## src/rtl/ex_mem_stage.sv

```systemverilog
// ex_mem_stage: EX->MEM skid FIFO with branch/jump redirect and misalignment flagging
module ex_mem_stage #(
  parameter int XLEN  = 32,
  parameter int DEPTH = 2
) (
  input  logic            clk,
  input  logic            rst,
  input  logic            flush,
  input  logic            in_valid,
  output logic            in_ready,
  input  logic [XLEN-1:0] in_alu_result,
  input  logic            in_is_zero,
  input  logic [XLEN-1:0] in_rs2_data,
  input  logic [XLEN-1:0] in_pc,
  input  logic [XLEN-1:0] in_imm,
  input  logic [4:0]      in_rd,
  input  logic            in_reg_write,
  input  logic            in_mem_read,
  input  logic            in_mem_write,
  input  logic [1:0]      in_mem_size,
  input  logic            in_branch,
  input  logic            in_jal,
  input  logic            in_jalr,
  output logic            out_valid,
  input  logic            out_ready,
  output logic [XLEN-1:0] out_result,
  output logic [XLEN-1:0] out_wdata,
  output logic [4:0]      out_rd,
  output logic            out_reg_write,
  output logic            out_mem_read,
  output logic            out_mem_write,
  output logic [1:0]      out_mem_size,
  output logic            out_misalign,
  output logic            redirect,
  output logic [XLEN-1:0] redirect_pc
);
  localparam int PW = $clog2(DEPTH);
  localparam int CW = PW + 1;
  typedef struct packed {
    logic [XLEN-1:0] result;
    logic [XLEN-1:0] wdata;
    logic [4:0]      rd;
    logic            reg_write;
    logic            mem_read;
    logic            mem_write;
    logic [1:0]      mem_size;
    logic            misalign;
  } entry_t;
  entry_t          fifo_q [DEPTH];
  entry_t          fifo_d [DEPTH];
  entry_t          new_e;
  entry_t          head;
  logic [PW-1:0]   wr_ptr_q, wr_ptr_d, rd_ptr_q, rd_ptr_d;
  logic [CW-1:0]   count_q, count_d;
  logic            in_ready_q, in_ready_d;
  logic            redirect_q, redirect_d;
  logic [XLEN-1:0] redirect_pc_q, redirect_pc_d;
  logic            push, pop, taken, link, mis;
  // decode the offered instruction into a FIFO entry; a misaligned access loses its side effects
  always_comb begin
    taken = in_jal | in_jalr | (in_branch & in_is_zero);
    link  = in_jal | in_jalr;
    mis   = (in_mem_read | in_mem_write) &
            ((in_mem_size == 2'b11) |
             ((in_mem_size == 2'b10) & (in_alu_result[1:0] != 2'b00)) |
             ((in_mem_size == 2'b01) & in_alu_result[0]));
    new_e = '{result:    link ? in_pc + XLEN'(4) : in_alu_result,
              wdata:     in_rs2_data,
              rd:        in_rd,
              reg_write: in_reg_write & ~mis,
              mem_read:  in_mem_read & ~mis,
              mem_write: in_mem_write & ~mis,
              mem_size:  in_mem_size,
              misalign:  mis};
  end
  // FIFO bookkeeping and redirect; flush empties everything and suppresses the incoming accept
  always_comb begin
    push          = in_valid & in_ready_q & ~flush;
    pop           = (count_q != '0) & out_ready & ~flush;
    fifo_d        = fifo_q;
    if (push) fifo_d[wr_ptr_q] = new_e;
    wr_ptr_d      = flush ? '0 : wr_ptr_q + PW'(push);
    rd_ptr_d      = flush ? '0 : rd_ptr_q + PW'(pop);
    count_d       = flush ? '0 : count_q + CW'(push) - CW'(pop);
    in_ready_d    = count_d != CW'(DEPTH);
    redirect_d    = push & taken;
    redirect_pc_d = !redirect_d ? '0 :
                    in_jalr ? {in_alu_result[XLEN-1:1], 1'b0} : in_pc + in_imm;
  end
  // state registers
  always_ff @(posedge clk) begin
    if (rst) begin
      fifo_q        <= '{default: '0};
      wr_ptr_q      <= '0;
      rd_ptr_q      <= '0;
      count_q       <= '0;
      in_ready_q    <= 1'b1;
      redirect_q    <= 1'b0;
      redirect_pc_q <= '0;
    end else begin
      fifo_q        <= fifo_d;
      wr_ptr_q      <= wr_ptr_d;
      rd_ptr_q      <= rd_ptr_d;
      count_q       <= count_d;
      in_ready_q    <= in_ready_d;
      redirect_q    <= redirect_d;
      redirect_pc_q <= redirect_pc_d;
    end
  end
  assign in_ready      = in_ready_q;
  assign out_valid     = count_q != '0;
  assign head          = out_valid ? fifo_q[rd_ptr_q] : '0;
  assign out_result    = head.result;
  assign out_wdata     = head.wdata;
  assign out_rd        = head.rd;
  assign out_reg_write = head.reg_write;
  assign out_mem_read  = head.mem_read;
  assign out_mem_write = head.mem_write;
  assign out_mem_size  = head.mem_size;
  assign out_misalign  = head.misalign;
  assign redirect      = redirect_q;
  assign redirect_pc   = redirect_pc_q;
endmodule

```

## config.mk

```make
export PLATFORM = ihp-sg13g2
export DESIGN_NAME = ex_mem_stage
export DESIGN_NICKNAME = d
export VERILOG_FILES = /design/src/rtl/ex_mem_stage.sv
export SDC_FILE = /design/constraint.sdc
export NUM_CORES = 1
export LEC_CHECK = 0
export BUFFER_PORTS_ARGS = -buffer_cell sg13g2_buf_1
export CORE_ASPECT_RATIO = 1.2
export CORE_UTILIZATION = 61
export CTS_CLUSTER_DIAMETER = 50
export DETAILED_ROUTE_END_ITERATION = 12
export GPL_TIMING_DRIVEN = 0
export PLACE_DENSITY = 0.95
export SKIP_CTS_REPAIR_TIMING = 1
export SLEW_MARGIN = 30
export SYNTH_ARGS = -nofsm -noshare
export SYNTH_HDL_FRONTEND = slang
export SYNTH_SLANG_ARGS = --single-unit
export TNS_END_PERCENT = 1
```

## constraint.sdc

```tcl
create_clock -name clk -period 5.75 [get_ports clk]
set_clock_uncertainty 0.15 [all_clocks]
set_input_delay 1.15 -clock clk [delete_from_list [all_inputs] [get_ports clk]]
set_output_delay 1.15 -clock clk [all_outputs]
set_load 0.05 [all_outputs]
```

==> tab_implementation.tex, run 1 <==
\begin{tabular}{lr}
\hline
Metric & Value \\
\hline
\multicolumn{2}{l}{\textbf{Run status}} \\
\quad Violated checks & max-fanout violations \\
\quad Status & complete, but fails checks \\
\multicolumn{2}{l}{\textbf{Clock tree}} \\
\quad Clock root buffer & buf\_8 \\
\quad CTS tree & built \\
\quad Clock edge transition at the registers on the reported setup and hold paths & $\sim$30 ps \\
\quad Worst skew pair latency & 370 ps \\
\quad Inserted Clock Buffers & just under 50 \\
\quad Number of clock sinks seen by CTS & 188 \\
\quad Max Buffers Root-to-Sink & 3 \\
\quad CTS H-tree depth & 5 \\
\multicolumn{2}{l}{\textbf{STA}} \\
\quad Final count of negative-setup-slack endpoints & 0 \\
\quad Worst-case headroom to the max-slew limit & between 80\% and 90\% \\
\quad Shortest period the worst path allows & approximately 3700 ps \\
\quad Final Cycle Share & between 60\% and 70\% \\
\quad Final TNS setup & 0 ps \\
\quad Number of pins with negative max-slew slack in the final report & 0 \\
\quad Number of endpoints with negative hold slack in the final report & 0 \\
\quad Maximum achievable frequency & approximately 270 MHz \\
\quad Pins over their fanout limit & 1 \\
\quad Unrepaired setup endpoints after global routing & false \\
\quad Worst slew pin tran & approximately 310 ps \\
\quad Worst-case setup margin in the final layout & just over 2000 ps \\
\multicolumn{2}{l}{\textbf{Place}} \\
\quad Worst-case setup slack after placement & roughly 1800 ps \\
\quad Placer Congestion & between 0.5 and 0.6 \\
\quad Number of port buffers & 218 \\
\quad Placed wire-length estimate & 44.7 mm \\
\multicolumn{2}{l}{\textbf{Setup path}} \\
\quad Endpoint of the lowest-slack register-to-register path & redirect\_pc[31]\$\_SDFF\_PP0\_ \\
\quad Max Fanout on Critical Path & 8 \\
\quad Critical path type & input port to flop \\
\quad Path depth of the worst reg2reg path & 11 \\
\quad Startpoint of the worst register-to-register path & in\_ready\$\_SDFF\_PP1\_ \\
\quad Setup crit start kind & input port \\
\quad Slack of the worst reg-to-reg path & about 3700 ps \\
\quad Endpoint required time on the critical path & 5850 ps \\
\quad Setup crit end & fifo\_q[73]\$\_SDFFE\_PP0P\_ \\
\quad Critical path startpoint & in\_pc[3] \\
\quad Element type at the critical path end & flop \\
\quad Arrival time of data at the critical path endpoint & between 3000 and 4000 ps \\
\multicolumn{2}{l}{\textbf{Routing}} \\
\quad Post-DR wirelength/cell & about 27 um \\
\quad Remaining DRCs & 0 \\
\quad Length of routed wiring on Metal2 & 27.7 mm \\
\quad Wire length on Metal4 & between 5 and 6 mm \\
\quad Metal3 layer wire length in the routed design & about 23 mm \\
\quad Antenna violation net count after detailed routing & 0 \\
\quad Drt initial violations & between 1000 and 1500 \\
\quad Number of detailed-routing iterations run before antenna repair & 5 \\
\quad Routed via count & roughly 13000 \\
\quad Total detailed-routing wirelength & approximately 56 mm \\
\quad Routed vias/inst & about 6 \\
\multicolumn{2}{l}{\textbf{Die}} \\
\quad Core area & 34000 um2 \\
\quad Standard-cell rows & 53 \\
\quad Initial cell density of the core & 62.5\% \\
\quad Die Height & around 240 um \\
\quad Die width & just over 200 um \\
\quad I/O pin total & around 260 \\
\quad Die area & 49300 um2 \\
\quad \# Taps & 0 \\
\multicolumn{2}{l}{\textbf{Yosys}} \\
\quad Synth warn & 1 \\
\quad Post-synthesis register bit count & around 190 \\
\quad Mean instance size in the synthesized netlist & between 10 and 15 um2 \\
\quad Largest area contributor in the synthesized netlist & dfrbpq\_1 \\
\quad Fraction of the yosys area taken by sequential cells & 43.3\% \\
\quad Commonest register cell after synthesis & dfrbpq\_1 \\
\quad Synth unique cells & 31 \\
\quad Commonest cells in the netlist & 430 x nand2\_1, 265 x a21oi\_1, 188 x dfrbpq\_1, 131 x buf\_1, 91 x nor2\_1 \\
\quad Cell count after synthesis & around 1600 \\
\quad Post-synthesis instance area & 21300 um2 \\
\quad Top-area cell type share of the netlist area & roughly 43\% \\
\quad Most numerous cell in the Yosys netlist & nand2\_1 \\
\quad Synth top area cells & dfrbpq\_1 43\%, nand2\_1 15\%, a21oi\_1 11\% \\
\multicolumn{2}{l}{\textbf{Power and ir drop}} \\
\quad PnR Total Power & around 3.4 mW \\
\quad Share of total power in combinational logic & between 10\% and 20\% \\
\quad Share of total power consumed by net switching & about a fifth \\
\quad Internal & 2.77 mW \\
\quad Worst supply voltage drop on vdd & $\sim$3.8 mV \\
\quad Portion of total power attributed to the clock network & 36.3\% \\
\quad Static Leakage & about 620 nW \\
\quad Power density over the cells & around 130 nW/um2 \\
\quad Net switching power of the design & between 600 and 700 uW \\
\quad Part of the total power dissipated in sequential elements & between 50\% and 60\% \\
\multicolumn{2}{l}{\textbf{Finish}} \\
\quad Number of antenna repair diodes & 0 \\
\quad Fillers & 1484 \\
\quad Area overhead of the layout relative to synthesis & 24.2\% \\
\quad Fraction of layout instances using a drive strength above 1 & between 2 and 3\% \\
\quad Nets@finish & between 2000 and 2500 \\
\multicolumn{2}{l}{\textbf{Global route}} \\
\quad Overall fraction of global-route tracks in use & 15.0\% \\
\quad Number of antenna violations at the first check in global routing & 0 \\
\quad Largest net degree at the start of global routing & 17 \\
\quad Global-route wire length before repair & $\sim$85 mm \\
\quad Global route total overflow & 0 \\
\quad Vias in the first global route & between 10000 and 15000 \\
\multicolumn{2}{l}{\textbf{Job}} \\
\quad Total of max-cap violations & 0 \\
\multicolumn{2}{l}{\textbf{Worst hold path}} \\
\quad Path type of the worst min-delay path & flop to flop \\
\hline
\end{tabular}
==> power by group through the flow <==
stage	registers, mW	logic, mW	clock network (mW)
after global routing	1.83	0.388	1.30
after detailed placement	1.85	0.340	0
after CTS	1.83	0.344	1.25
after global placement	1.85	0.314	0
final	1.83	0.353	1.25
after floorplan	1.86	0.220	0
==> area by class of cell <==
cell class	count	area (um2)	area share, %
multi-input cells	1207	10800	40.8
clock inverters	4	21.8	0.0823
inverters	23	125	0.473
repair buffers	313	2270	8.59
plain buffers	142	1170	4.41
tie cells	188	1360	5.16
flip-flops and latches	188	9210	34.8
clock buffers	49	1500	5.69
==> worst min path at each step <==
stage,from,endpoint,slack [ps],depth (start not counted)
2_1_floorplan,fifo_q[71]$_SDFFE_PP0P_,fifo_q[71]$_SDFFE_PP0P_,120,2
3_5_place_dp,fifo_q[29]$_SDFFE_PP0P_,fifo_q[29]$_SDFFE_PP0P_,140,2
5_1_grt,fifo_q[76]$_SDFFE_PP0P_,fifo_q[76]$_SDFFE_PP0P_,160,2
6_report,fifo_q[111]$_SDFFE_PP0P_,fifo_q[111]$_SDFFE_PP0P_,150,2
4_1_cts,fifo_q[15]$_SDFFE_PP0P_,fifo_q[15]$_SDFFE_PP0P_,150,2
3_3_place_gp,fifo_q[71]$_SDFFE_PP0P_,fifo_q[71]$_SDFFE_PP0P_,130,2
==> sequential cells by signal, indices dropped and copies added, names as in the netlist <==
register     cells
rd_ptr_q         1
redirect_pc     32
redirect         1
in_ready         1
count_q          2
fifo_q         150
wr_ptr_q         1
==> worst max-delay path: stages <==
cell and delay (ps):
buf_8 60, and4_1 180, buf_8 90, nand4_1 280, nor3_2 240, and4_1 230
and2_2 130, buf_8 70, and4_1 180, buf_8 90, and4_1 200, buf_8 100
nand4_1 250, xnor2_1 150, nor2_1 60, nor3_1 170, mux2_1 150
==> through the flow <==
stage               hold slack, ps  utilization (%)  cells  instance area [um2]
floorplan                      122                -   1748                22600
global placement               134             71.2   1966                24200
detailed placement             140             73.2   2061                24900
CTS                            148             77.7   2114                26400
global route                   160             77.7   2114                26400
finish                         146             77.7   2114                26400
==> metal layers <==
layer   GRT usage [%]  share of wire [%]  vias to the layer above
Metal1              -                  -                     6187
Metal5              0               0.12                        -
Metal2           38.7                 49                     5774
Metal4           1.90                9.5                       11
Metal3           21.4                 41                      704
==> cell usage in the layout (no fill, tap or decap), types with 3 or more instances in the layout <==
cell      Yosys  final
xor2_1       20     20
nand2_1     430    430
nor2_1       91     91
a21o_1       10     10
nand3_1      38     38
and3_1        8      8
tiehi         1    188
or2_1        11     11
a221oi_1      8      8
a21oi_1     265    265
a22oi_1       7      7
buf_2         3      3
buf_1       131    444
dfrbpq_1    188    188
buf_16        0     16
buf_8         8     41
nand3b_1      4      4
o21ai_1      70     70
inv_1        23     27
mux2_1       11     11
nand4_1       7      7
nor3_1       32     32
and2_1       23     23
nand2b_1     79     79
and4_1        4      4
nor2b_1      13     13
xnor2_1      67     67
or3_1         3      3
==> kinds of logic after synthesis <==
family,Yosys count,share of synthesized area [%]
AND/OR/NAND/NOR,749,28.0
AO/OA/AOI/OAI,360,15.8
flip-flops,188,43.3
multiplexers,11,0.937
buffers and inverters,165,6.07
XOR/XNOR,87,5.93
other,1,0.0341
No activity file was read; power rests on OpenSTA's default activity.
==> run 2, diff against run 1 <==
ABC_AREA = 1   (was unset)
CORE_UTILIZATION = 50   (was 61)
PLACE_DENSITY = 0.89   (was 0.95)
clock period = 3.1 ns   (was 5.75 ns; I/O delays follow)
==> run 2 against run 1 <==
The flow finishes with violations (max-fanout violations, negative setup slack). Global-route usage down 2.2 points. Sequential power up 87%. Critical path depth up 25. Register-to-register slack worse by 2800 ps. Utilization down 11 points. Worst setup slack worse by 2500 ps. First-iteration DRC count down 0.96%. Routed wire length down 3.2%. Final area down 3.9%. Area after synthesis down 8.9%. Critical endpoint is now redirect_pc[6]$_SDFF_PP0_. Largest power group unchanged. Highest routed layer unchanged.
==> tab_implementation.tex, run 2 <==
\begin{tabular}{lr}
\hline
Metric & Value \\
\hline
\multicolumn{2}{l}{\textbf{Global route}} \\
\quad Largest net degree at the start of global routing & 17 (unchanged) \\
\quad Global route total overflow & 0 (unchanged) \\
\quad Global-route wire length before repair & 79.1 mm (-7.2\%) \\
\quad Vias in the first global route & 11300 (-7.2\%) \\
\quad Overall fraction of global-route tracks in use & 12.8\% (-2.2 points) \\
\quad Number of antenna violations at the first check in global routing & 0 (unchanged) \\
\multicolumn{2}{l}{\textbf{STA}} \\
\quad Shortest period the worst path allows & approximately 3500 ps \\
\quad Worst slew pin tran & 288 ps (-17.3 ps) \\
\quad Maximum achievable frequency & approximately 280 MHz \\
\quad Unrepaired setup endpoints after global routing & true \\
\quad Worst-case setup margin in the final layout & -414 ps (-2490 ps) \\
\quad Worst-case headroom to the max-slew limit & 88.5\% (+0.69 points) \\
\quad Number of endpoints with negative hold slack in the final report & 0 (unchanged) \\
\quad Final count of negative-setup-slack endpoints & 14 (+14) \\
\quad Pins over their fanout limit & 1 (unchanged) \\
\quad Final Cycle Share & 113\% \\
\quad Worst hold-check slack & 143 ps (-2.67 ps) \\
\quad Number of pins with negative max-slew slack in the final report & 0 (unchanged) \\
\multicolumn{2}{l}{\textbf{Finish}} \\
\quad Fraction of layout instances using a drive strength above 1 & 5.22\% (+2.3 points) \\
\quad Multi-input combinational cell area & 8450 um2 (-22\%) \\
\quad Flip-flop count of the largest register, all copies and words added & 150 (unchanged) \\
\quad Number of antenna repair diodes & 0 (unchanged) \\
\quad Area overhead of the layout relative to synthesis & 31.1\% \\
\quad Number of non-filler instances in the completed layout & 2051 (-3.0\%) \\
\quad Most common cell after layout, fill and taps aside & buf\_1 \\
\quad Fillers & 1873 (+26\%) \\
\quad Biggest register & fifo\_q \\
\quad Total area of sequential cells & 9210 um2 (unchanged) \\
\quad Nets@finish & 2196 (-2.8\%) \\
\quad Layout Cell Area excl Fill & 25400 um2 (-3.9\%) \\
\quad Highest-count cells in the layout ignoring fill and taps & 496 x buf\_1, 243 x a21oi\_1, 218 x o21ai\_1, 205 x inv\_1 \\
\multicolumn{2}{l}{\textbf{Setup path}} \\
\quad Crit-path max cell delay & 100 ps (-180 ps) \\
\quad Endpoint of the lowest-slack register-to-register path & fifo\_q[146]\$\_SDFFE\_PP0P\_ \\
\quad Most repeated library cell on the critical path & buf\_1 \\
\quad Path depth of the worst reg2reg path & 11 (unchanged) \\
\quad Max Fanout on Critical Path & 2 (-6) \\
\quad Critical path type & input port to flop \\
\quad Endpoint required time on the critical path & 3190 ps (-2660 ps) \\
\quad Setup crit start kind & input port \\
\quad Slack of the worst reg-to-reg path & 880 ps (-2790 ps) \\
\quad Critical Path Slowest Stage Cell & a21oi\_2 \\
\quad Arrival time of data at the critical path endpoint & 3600 ps (-180 ps) \\
\quad Startpoint of the worst register-to-register path & in\_ready\$\_SDFF\_PP1\_ \\
\quad Element type at the critical path end & flop \\
\multicolumn{2}{l}{\textbf{Routing}} \\
\quad Routed via count & 12000 (-5.5\%) \\
\quad Metal3 layer wire length in the routed design & 22.6 mm (-1.8\%) \\
\quad Wire length on Metal4 & 3.79 mm (-29\%) \\
\quad Remaining DRCs & 0 (unchanged) \\
\quad Post-DR wirelength/cell & 26.5 um (-0.24\%) \\
\quad Routed vias/inst & 5.84 (-2.6\%) \\
\quad Length of routed wiring on Metal2 & 27.9 mm (+0.68\%) \\
\quad Drt initial violations & 1034 (-0.96\%) \\
\quad Antenna violation net count after detailed routing & 0 (unchanged) \\
\quad Total detailed-routing wirelength & 54.3 mm (-3.2\%) \\
\quad Number of detailed-routing iterations run before antenna repair & 6 (+1) \\
\multicolumn{2}{l}{\textbf{Yosys}} \\
\quad Synth top area cells & dfrbpq\_1 47\%, a21oi\_1 12\%, o21ai\_1 10\% \\
\quad Synth unique cells & 27 (-13\%) \\
\quad Fraction of the yosys area taken by sequential cells & 47.5\% (+4.2 points) \\
\quad Cell count after synthesis & 1399 (-10\%) \\
\quad Largest area contributor in the synthesized netlist & dfrbpq\_1 \\
\quad Commonest cells in the netlist & 252 x a21oi\_1, 218 x o21ai\_1, 201 x inv\_1, 188 x dfrbpq\_1, 143 x nand2\_1 \\
\quad Post-synthesis instance area & 19400 um2 (-8.9\%) \\
\quad Post-synthesis register bit count & 188 (unchanged) \\
\quad Synth warn & 1 (unchanged) \\
\quad Most numerous cell in the Yosys netlist & a21oi\_1 \\
\quad Top-area cell type share of the netlist area & 47.5\% (+4.2 points) \\
\quad Mean instance size in the synthesized netlist & 13.9 um2 (+1.7\%) \\
\quad Commonest register cell after synthesis & dfrbpq\_1 \\
\multicolumn{2}{l}{\textbf{Clock tree}} \\
\quad CTS H-tree depth & 5 (unchanged) \\
\quad Clock root buffer & buf\_8 \\
\quad Max Buffers Root-to-Sink & 3 (unchanged) \\
\quad Worst skew pair latency & 370 ps (about the same) \\
\quad Number of clock sinks seen by CTS & 188 (unchanged) \\
\quad Clock edge transition at the registers on the reported setup and hold paths & 30 ps (about the same) \\
\quad Inserted Clock Buffers & 49 (unchanged) \\
\quad CTS tree & built \\
\multicolumn{2}{l}{\textbf{Place}} \\
\quad Number of port buffers & 256 (+17\%) \\
\quad Placed cell area & 23300 um2 (-6.6\%) \\
\quad Worst-case setup slack after placement & -688 ps (-2500 ps) \\
\quad Placer Congestion & 0.583 (+1.9\%) \\
\quad Placed wire-length estimate & 43.1 mm (-3.6\%) \\
\quad Inst Count DP & 1933 (-6.2\%) \\
\multicolumn{2}{l}{\textbf{Worst hold path}} \\
\quad Startpoint of the worst hold path & fifo\_q[43]\$\_SDFFE\_PP0P\_ \\
\quad Cell count of the worst hold path & 2 (unchanged) \\
\quad Hold worst-path end & fifo\_q[43]\$\_SDFFE\_PP0P\_ \\
\quad Path type of the worst min-delay path & flop to flop \\
\multicolumn{2}{l}{\textbf{Power and ir drop}} \\
\quad Static Leakage & 935 nW (+51\%) \\
\quad Worst supply voltage drop on vdd & 3.79 mV (-1.0\%) \\
\quad Power density over the cells & 250 nW/um2 (+93\%) \\
\multicolumn{2}{l}{\textbf{Die}} \\
\quad Initial cell density of the core & 51.1\% (-11 points) \\
\quad Die width & 215 um (+4.5\%) \\
\quad Standard-cell rows & 56 (+5.7\%) \\
\quad Die area & 53900 um2 (+9.4\%) \\
\quad Die Height & 251 um (+4.6\%) \\
\quad Core area & 38000 um2 (+12\%) \\
\quad I/O pin total & 257 (unchanged) \\
\quad \# Taps & 0 (unchanged) \\
\multicolumn{2}{l}{\textbf{Run status}} \\
\quad Violated checks & max-fanout violations, negative setup slack \\
\quad Status & complete, but fails checks \\
\multicolumn{2}{l}{\textbf{Job}} \\
\quad Total of max-cap violations & 0 (unchanged) \\
\hline
\end{tabular}
==> run 2: logic make-up after synthesis <==
| group | after synthesis | share of synthesized area, % |
|---|---|---|
| AOI/OAI and AO/OA | 524 | 25.7 |
| buffers and inverters | 299 | 9.33 |
| xor gates and xnor gates | 40 | 2.99 |
| and+or+nand+nor | 346 | 14.3 |
| DFF | 188 | 47.5 |
| muxes | 1 | 0.0935 |
| other | 1 | 0.0374 |
==> run 2: report_power, final <==
part / internal (mW) / switching, mW
sequential: 3.40 / 0.0297
clock: 1.54 / 0.780
combinational: 0.199 / 0.406
==> run 2: final cells by class <==
type	count	area share, %
inverters	210	4.57
multi-input cells	911	33.2
repair buffers	412	12.1
tie cells	188	5.37
clock inverters	4	0.0856
flip-flops and latches	188	36.2
plain buffers	89	2.55
clock buffers	49	5.92
==> run 2: through the flow <==
step	TNS (ps)	total power, mW	utilization (%)
2_1_floorplan	-351	3.81	-
3_3_place_gp	-6450	3.97	59.5
3_5_place_dp	-9090	4.01	61.2
4_1_cts	-2010	6.30	65.3
5_1_grt	-6410	6.52	66.9
6_report	-2950	6.35	66.9
==> run 2: metal layers <==
| metal | vias up | part of all wire, % | track usage [%] |
|---|---|---|---|
| Metal5 | - | 0.044 | 0 |
| Metal1 | 5900 | - | - |
| Metal4 | 8 | 7.0 | 0.697 |
| Metal3 | 585 | 42 | 18.6 |
| Metal2 | 5482 | 51 | 33.4 |
==> run 2: worst max-delay path: cells and delay by family <==
| kind | cells | cell delay (ps) |
|---|---|---|
| buf+inv | 32 | 2270 |
| compound gates | 2 | 170 |
| simple gates | 8 | 520 |
==> run 2: worst max path at each step <==
| stage | start | endpoint | slack, ps | cells past startpoint |
|---|---|---|---|---|
| after detailed placement | in_pc[2] | fifo_q[74]$_SDFFE_PP0P_ | -690 | 36 |
| after global routing | in_pc[1] | redirect_pc[6]$_SDFF_PP0_ | -580 | 42 |
| final | in_pc[1] | redirect_pc[6]$_SDFF_PP0_ | -410 | 42 |
| after CTS | in_pc[2] | fifo_q[74]$_SDFFE_PP0P_ | -300 | 36 |
| after floorplan | in_pc[3] | fifo_q[149]$_SDFFE_PP0P_ | -120 | 35 |
| after global placement | in_pc[2] | fifo_q[149]$_SDFFE_PP0P_ | -550 | 36 |
==> run 3, diff against run 2 <==
REMOVE_ABC_BUFFERS = 1   (was unset)
==> run 3 against run 2 <==
The run still ends with max-fanout violations, negative setup slack unresolved. Largest power group unchanged. Highest routed layer unchanged. Routed wire length decreased by 5.5%. Largest cell class unchanged. Worst setup slack worse by 220 ps. First-iteration DRC count fell by 6.1%. Global-route usage shrank 1.2 points. Fmax down 6.0%. Total power barely moved. Via count shrank 0.27%.
==> tab_implementation.tex, run 3 (synthesized netlist as in run 2, its figures left out) <==
\begin{tabular}{lr}
\hline
Metric & Value \\
\hline
\multicolumn{2}{l}{\textbf{Run status}} \\
\quad Status & complete, but fails checks \\
\quad Violated checks & max-fanout violations, negative setup slack \\
\multicolumn{2}{l}{\textbf{STA}} \\
\quad Maximum achievable frequency & 268 MHz (-6.0\%) \\
\quad Number of pins with negative max-slew slack in the final report & 0 (unchanged) \\
\quad Final Cycle Share & 121\% (+7.2 points) \\
\quad Number of endpoints with negative hold slack in the final report & 0 (unchanged) \\
\quad Worst-case setup margin in the final layout & -637 ps (-223 ps) \\
\quad Worst hold-check slack & 140 ps (-3.05 ps) \\
\quad Final count of negative-setup-slack endpoints & 19 (+5) \\
\quad Worst slew pin tran & 361 ps (+72.2 ps) \\
\quad Worst-case headroom to the max-slew limit & 85.6\% (-2.9 points) \\
\quad Unrepaired setup endpoints after global routing & true \\
\quad Shortest period the worst path allows & 3740 ps (+223 ps) \\
\quad Pins over their fanout limit & 1 (unchanged) \\
\multicolumn{2}{l}{\textbf{Setup path}} \\
\quad Most repeated library cell on the critical path & buf\_1 \\
\quad Setup crit end & redirect\_pc[5]\$\_SDFF\_PP0\_ \\
\quad Path depth of the worst reg2reg path & 9 (-2) \\
\quad Critical Path Slowest Stage Cell & a21oi\_1 \\
\quad Endpoint required time on the critical path & 3180 ps (about the same) \\
\quad Startpoint of the worst register-to-register path & in\_ready\$\_SDFF\_PP1\_ \\
\quad Critical path type & input port to flop \\
\quad Setup crit start kind & input port \\
\quad Element type at the critical path end & flop \\
\quad Critical path startpoint & in\_pc[1] \\
\quad Arrival time of data at the critical path endpoint & 3820 ps (+220 ps) \\
\quad Crit-path max cell delay & 120 ps (+20 ps) \\
\quad Slack of the worst reg-to-reg path & 1060 ps (+180 ps) \\
\quad Endpoint of the lowest-slack register-to-register path & redirect\_pc[9]\$\_SDFF\_PP0\_ \\
\quad Max Fanout on Critical Path & 2 (unchanged) \\
\multicolumn{2}{l}{\textbf{Finish}} \\
\quad Most common cell after layout, fill and taps aside & buf\_1 \\
\quad Highest-count cells in the layout ignoring fill and taps & 501 x buf\_1, 247 x a21oi\_1, 218 x o21ai\_1, 205 x inv\_1 \\
\quad Number of antenna repair diodes & 0 (unchanged) \\
\quad Number of non-filler instances in the completed layout & 2054 (+0.15\%) \\
\quad Fraction of layout instances using a drive strength above 1 & 5.06\% (-0.15 points) \\
\quad Area overhead of the layout relative to synthesis & 31.1\% (about the same) \\
\quad Nets@finish & 2199 (+0.14\%) \\
\quad Biggest register & fifo\_q \\
\quad Flip-flop count of the largest register, all copies and words added & 150 (unchanged) \\
\multicolumn{2}{l}{\textbf{Power and ir drop}} \\
\quad Part of the total power dissipated in sequential elements & 54.1\% (about the same) \\
\quad Power density over the cells & 250 nW/um2 (about the same) \\
\quad Worst supply voltage drop on vdd & 3.88 mV (+2.4\%) \\
\quad Internal & 5.14 mW (about the same) \\
\quad Static Leakage & 939 nW (+0.44\%) \\
\quad Portion of total power attributed to the clock network & 36.6\% (about the same) \\
\quad Net switching power of the design & 1.21 mW (-0.12\%) \\
\quad Share of total power in combinational logic & 9.4\% (about the same) \\
\quad Share of total power consumed by net switching & 19.1\% (about the same) \\
\multicolumn{2}{l}{\textbf{Routing}} \\
\quad Remaining DRCs & 0 (unchanged) \\
\quad Antenna violation net count after detailed routing & 0 (unchanged) \\
\quad Drt initial violations & 971 (-6.1\%) \\
\quad Routed vias/inst & 5.81 (-0.41\%) \\
\quad Total detailed-routing wirelength & 51.4 mm (-5.5\%) \\
\quad Number of detailed-routing iterations run before antenna repair & 5 (-1) \\
\quad Post-DR wirelength/cell & 25.0 um (-5.6\%) \\
\quad Routed via count & 11900 (-0.27\%) \\
\multicolumn{2}{l}{\textbf{Global route}} \\
\quad Vias in the first global route & 10800 (-4.5\%) \\
\quad Number of antenna violations at the first check in global routing & 0 (unchanged) \\
\quad Largest net degree at the start of global routing & 17 (unchanged) \\
\quad Global-route wire length before repair & 73.7 mm (-6.8\%) \\
\quad Global route total overflow & 0 (unchanged) \\
\quad Overall fraction of global-route tracks in use & 11.6\% (-1.2 points) \\
\multicolumn{2}{l}{\textbf{Clock tree}} \\
\quad CTS tree & built \\
\quad Clock edge transition at the registers on the reported setup and hold paths & 30 ps (about the same) \\
\quad CTS H-tree depth & 5 (unchanged) \\
\quad Clock root buffer & buf\_8 \\
\quad Worst skew pair latency & 370 ps (about the same) \\
\quad Max Buffers Root-to-Sink & 3 (unchanged) \\
\quad Inserted Clock Buffers & 49 (unchanged) \\
\quad Number of clock sinks seen by CTS & 188 (unchanged) \\
\multicolumn{2}{l}{\textbf{Die}} \\
\quad I/O pin total & 257 (unchanged) \\
\quad Standard-cell rows & 56 (unchanged) \\
\quad Die Height & 251 um (unchanged) \\
\quad \# Taps & 0 (unchanged) \\
\quad Core area & 38000 um2 (unchanged) \\
\quad Initial cell density of the core & 51.1\% (unchanged) \\
\quad Die area & 53900 um2 (unchanged) \\
\quad Die width & 215 um (unchanged) \\
\multicolumn{2}{l}{\textbf{Place}} \\
\quad Placed wire-length estimate & 38.3 mm (-11\%) \\
\quad Placer Congestion & 0.546 (-6.3\%) \\
\quad Number of port buffers & 256 (unchanged) \\
\quad Worst-case setup slack after placement & -739 ps (-51.0 ps) \\
\quad Inst Count DP & 1904 (-1.5\%) \\
\multicolumn{2}{l}{\textbf{Worst hold path}} \\
\quad Path type of the worst min-delay path & flop to flop \\
\multicolumn{2}{l}{\textbf{Job}} \\
\quad Total of max-cap violations & 0 (unchanged) \\
\hline
\end{tabular}
==> run 3: changes by cell type in the layout (fill, tap and decap cells not counted), sizes merged <==
cell / change
buf: +3
==> run 3: worst min path at each step <==
| stage | start | to | cells past startpoint |
|---|---|---|---|
| 2_1_floorplan | fifo_q[44]$_SDFFE_PP0P_ | fifo_q[44]$_SDFFE_PP0P_ | 2 |
| 3_3_place_gp | fifo_q[44]$_SDFFE_PP0P_ | fifo_q[44]$_SDFFE_PP0P_ | 2 |
| 3_5_place_dp | fifo_q[44]$_SDFFE_PP0P_ | fifo_q[44]$_SDFFE_PP0P_ | 2 |
| 4_1_cts | fifo_q[44]$_SDFFE_PP0P_ | fifo_q[44]$_SDFFE_PP0P_ | 2 |
| 5_1_grt | fifo_q[44]$_SDFFE_PP0P_ | fifo_q[44]$_SDFFE_PP0P_ | 2 |
| 6_report | fifo_q[44]$_SDFFE_PP0P_ | fifo_q[44]$_SDFFE_PP0P_ | 2 |
==> run 3: stage by stage <==
stage / setup TNS [ps] / cell area, um2 / util, % / power, mW
floorplan: -212060 / 20100 / - / 3.82
global placement: -566400 / 22000 / 57.8 / 3.97
detailed placement: -10600 / 23100 / 60.7 / 3.99
CTS: -2610 / 24600 / 64.7 / 6.29
global route: -9390 / 25400 / 66.9 / 6.52
finish: -5020 / 25400 / 66.9 / 6.35
==> run 3: per-layer routing <==
layer   routed length (um)  track usage [%]
Metal5                  49                0
Metal4                4240            0.462
Metal2               26100             29.8
Metal3               21000             17.4
==> run 3: power by group through the flow <==
stage | Combinational, mW | Clock, mW | Sequential [mW]
global route | 0.658 | 2.43 | 3.44
finish | 0.595 | 2.32 | 3.43
detailed placement | 0.534 | 0 | 3.46
floorplan | 0.337 | 0 | 3.48
global placement | 0.513 | 0 | 3.46
CTS | 0.538 | 2.33 | 3.43
==> run 3: cell type report <==
class / count / area, um2
multi-input combinational: 911 / 8440
timing repair buffer: 504 / 3740
fill: 1817 / 12600
inverter: 210 / 1160
clock buffer: 49 / 1500
sequential: 188 / 9210
clock inverter: 4 / 21.8
tie: 188 / 1360
==> run 3: critical path, delay by kind of cell <==
kind,cells,cell delay (ps)
and+or+nand+nor,6,530
buffers and inverters,35,2420
AOI/OAI and AO/OA,2,220
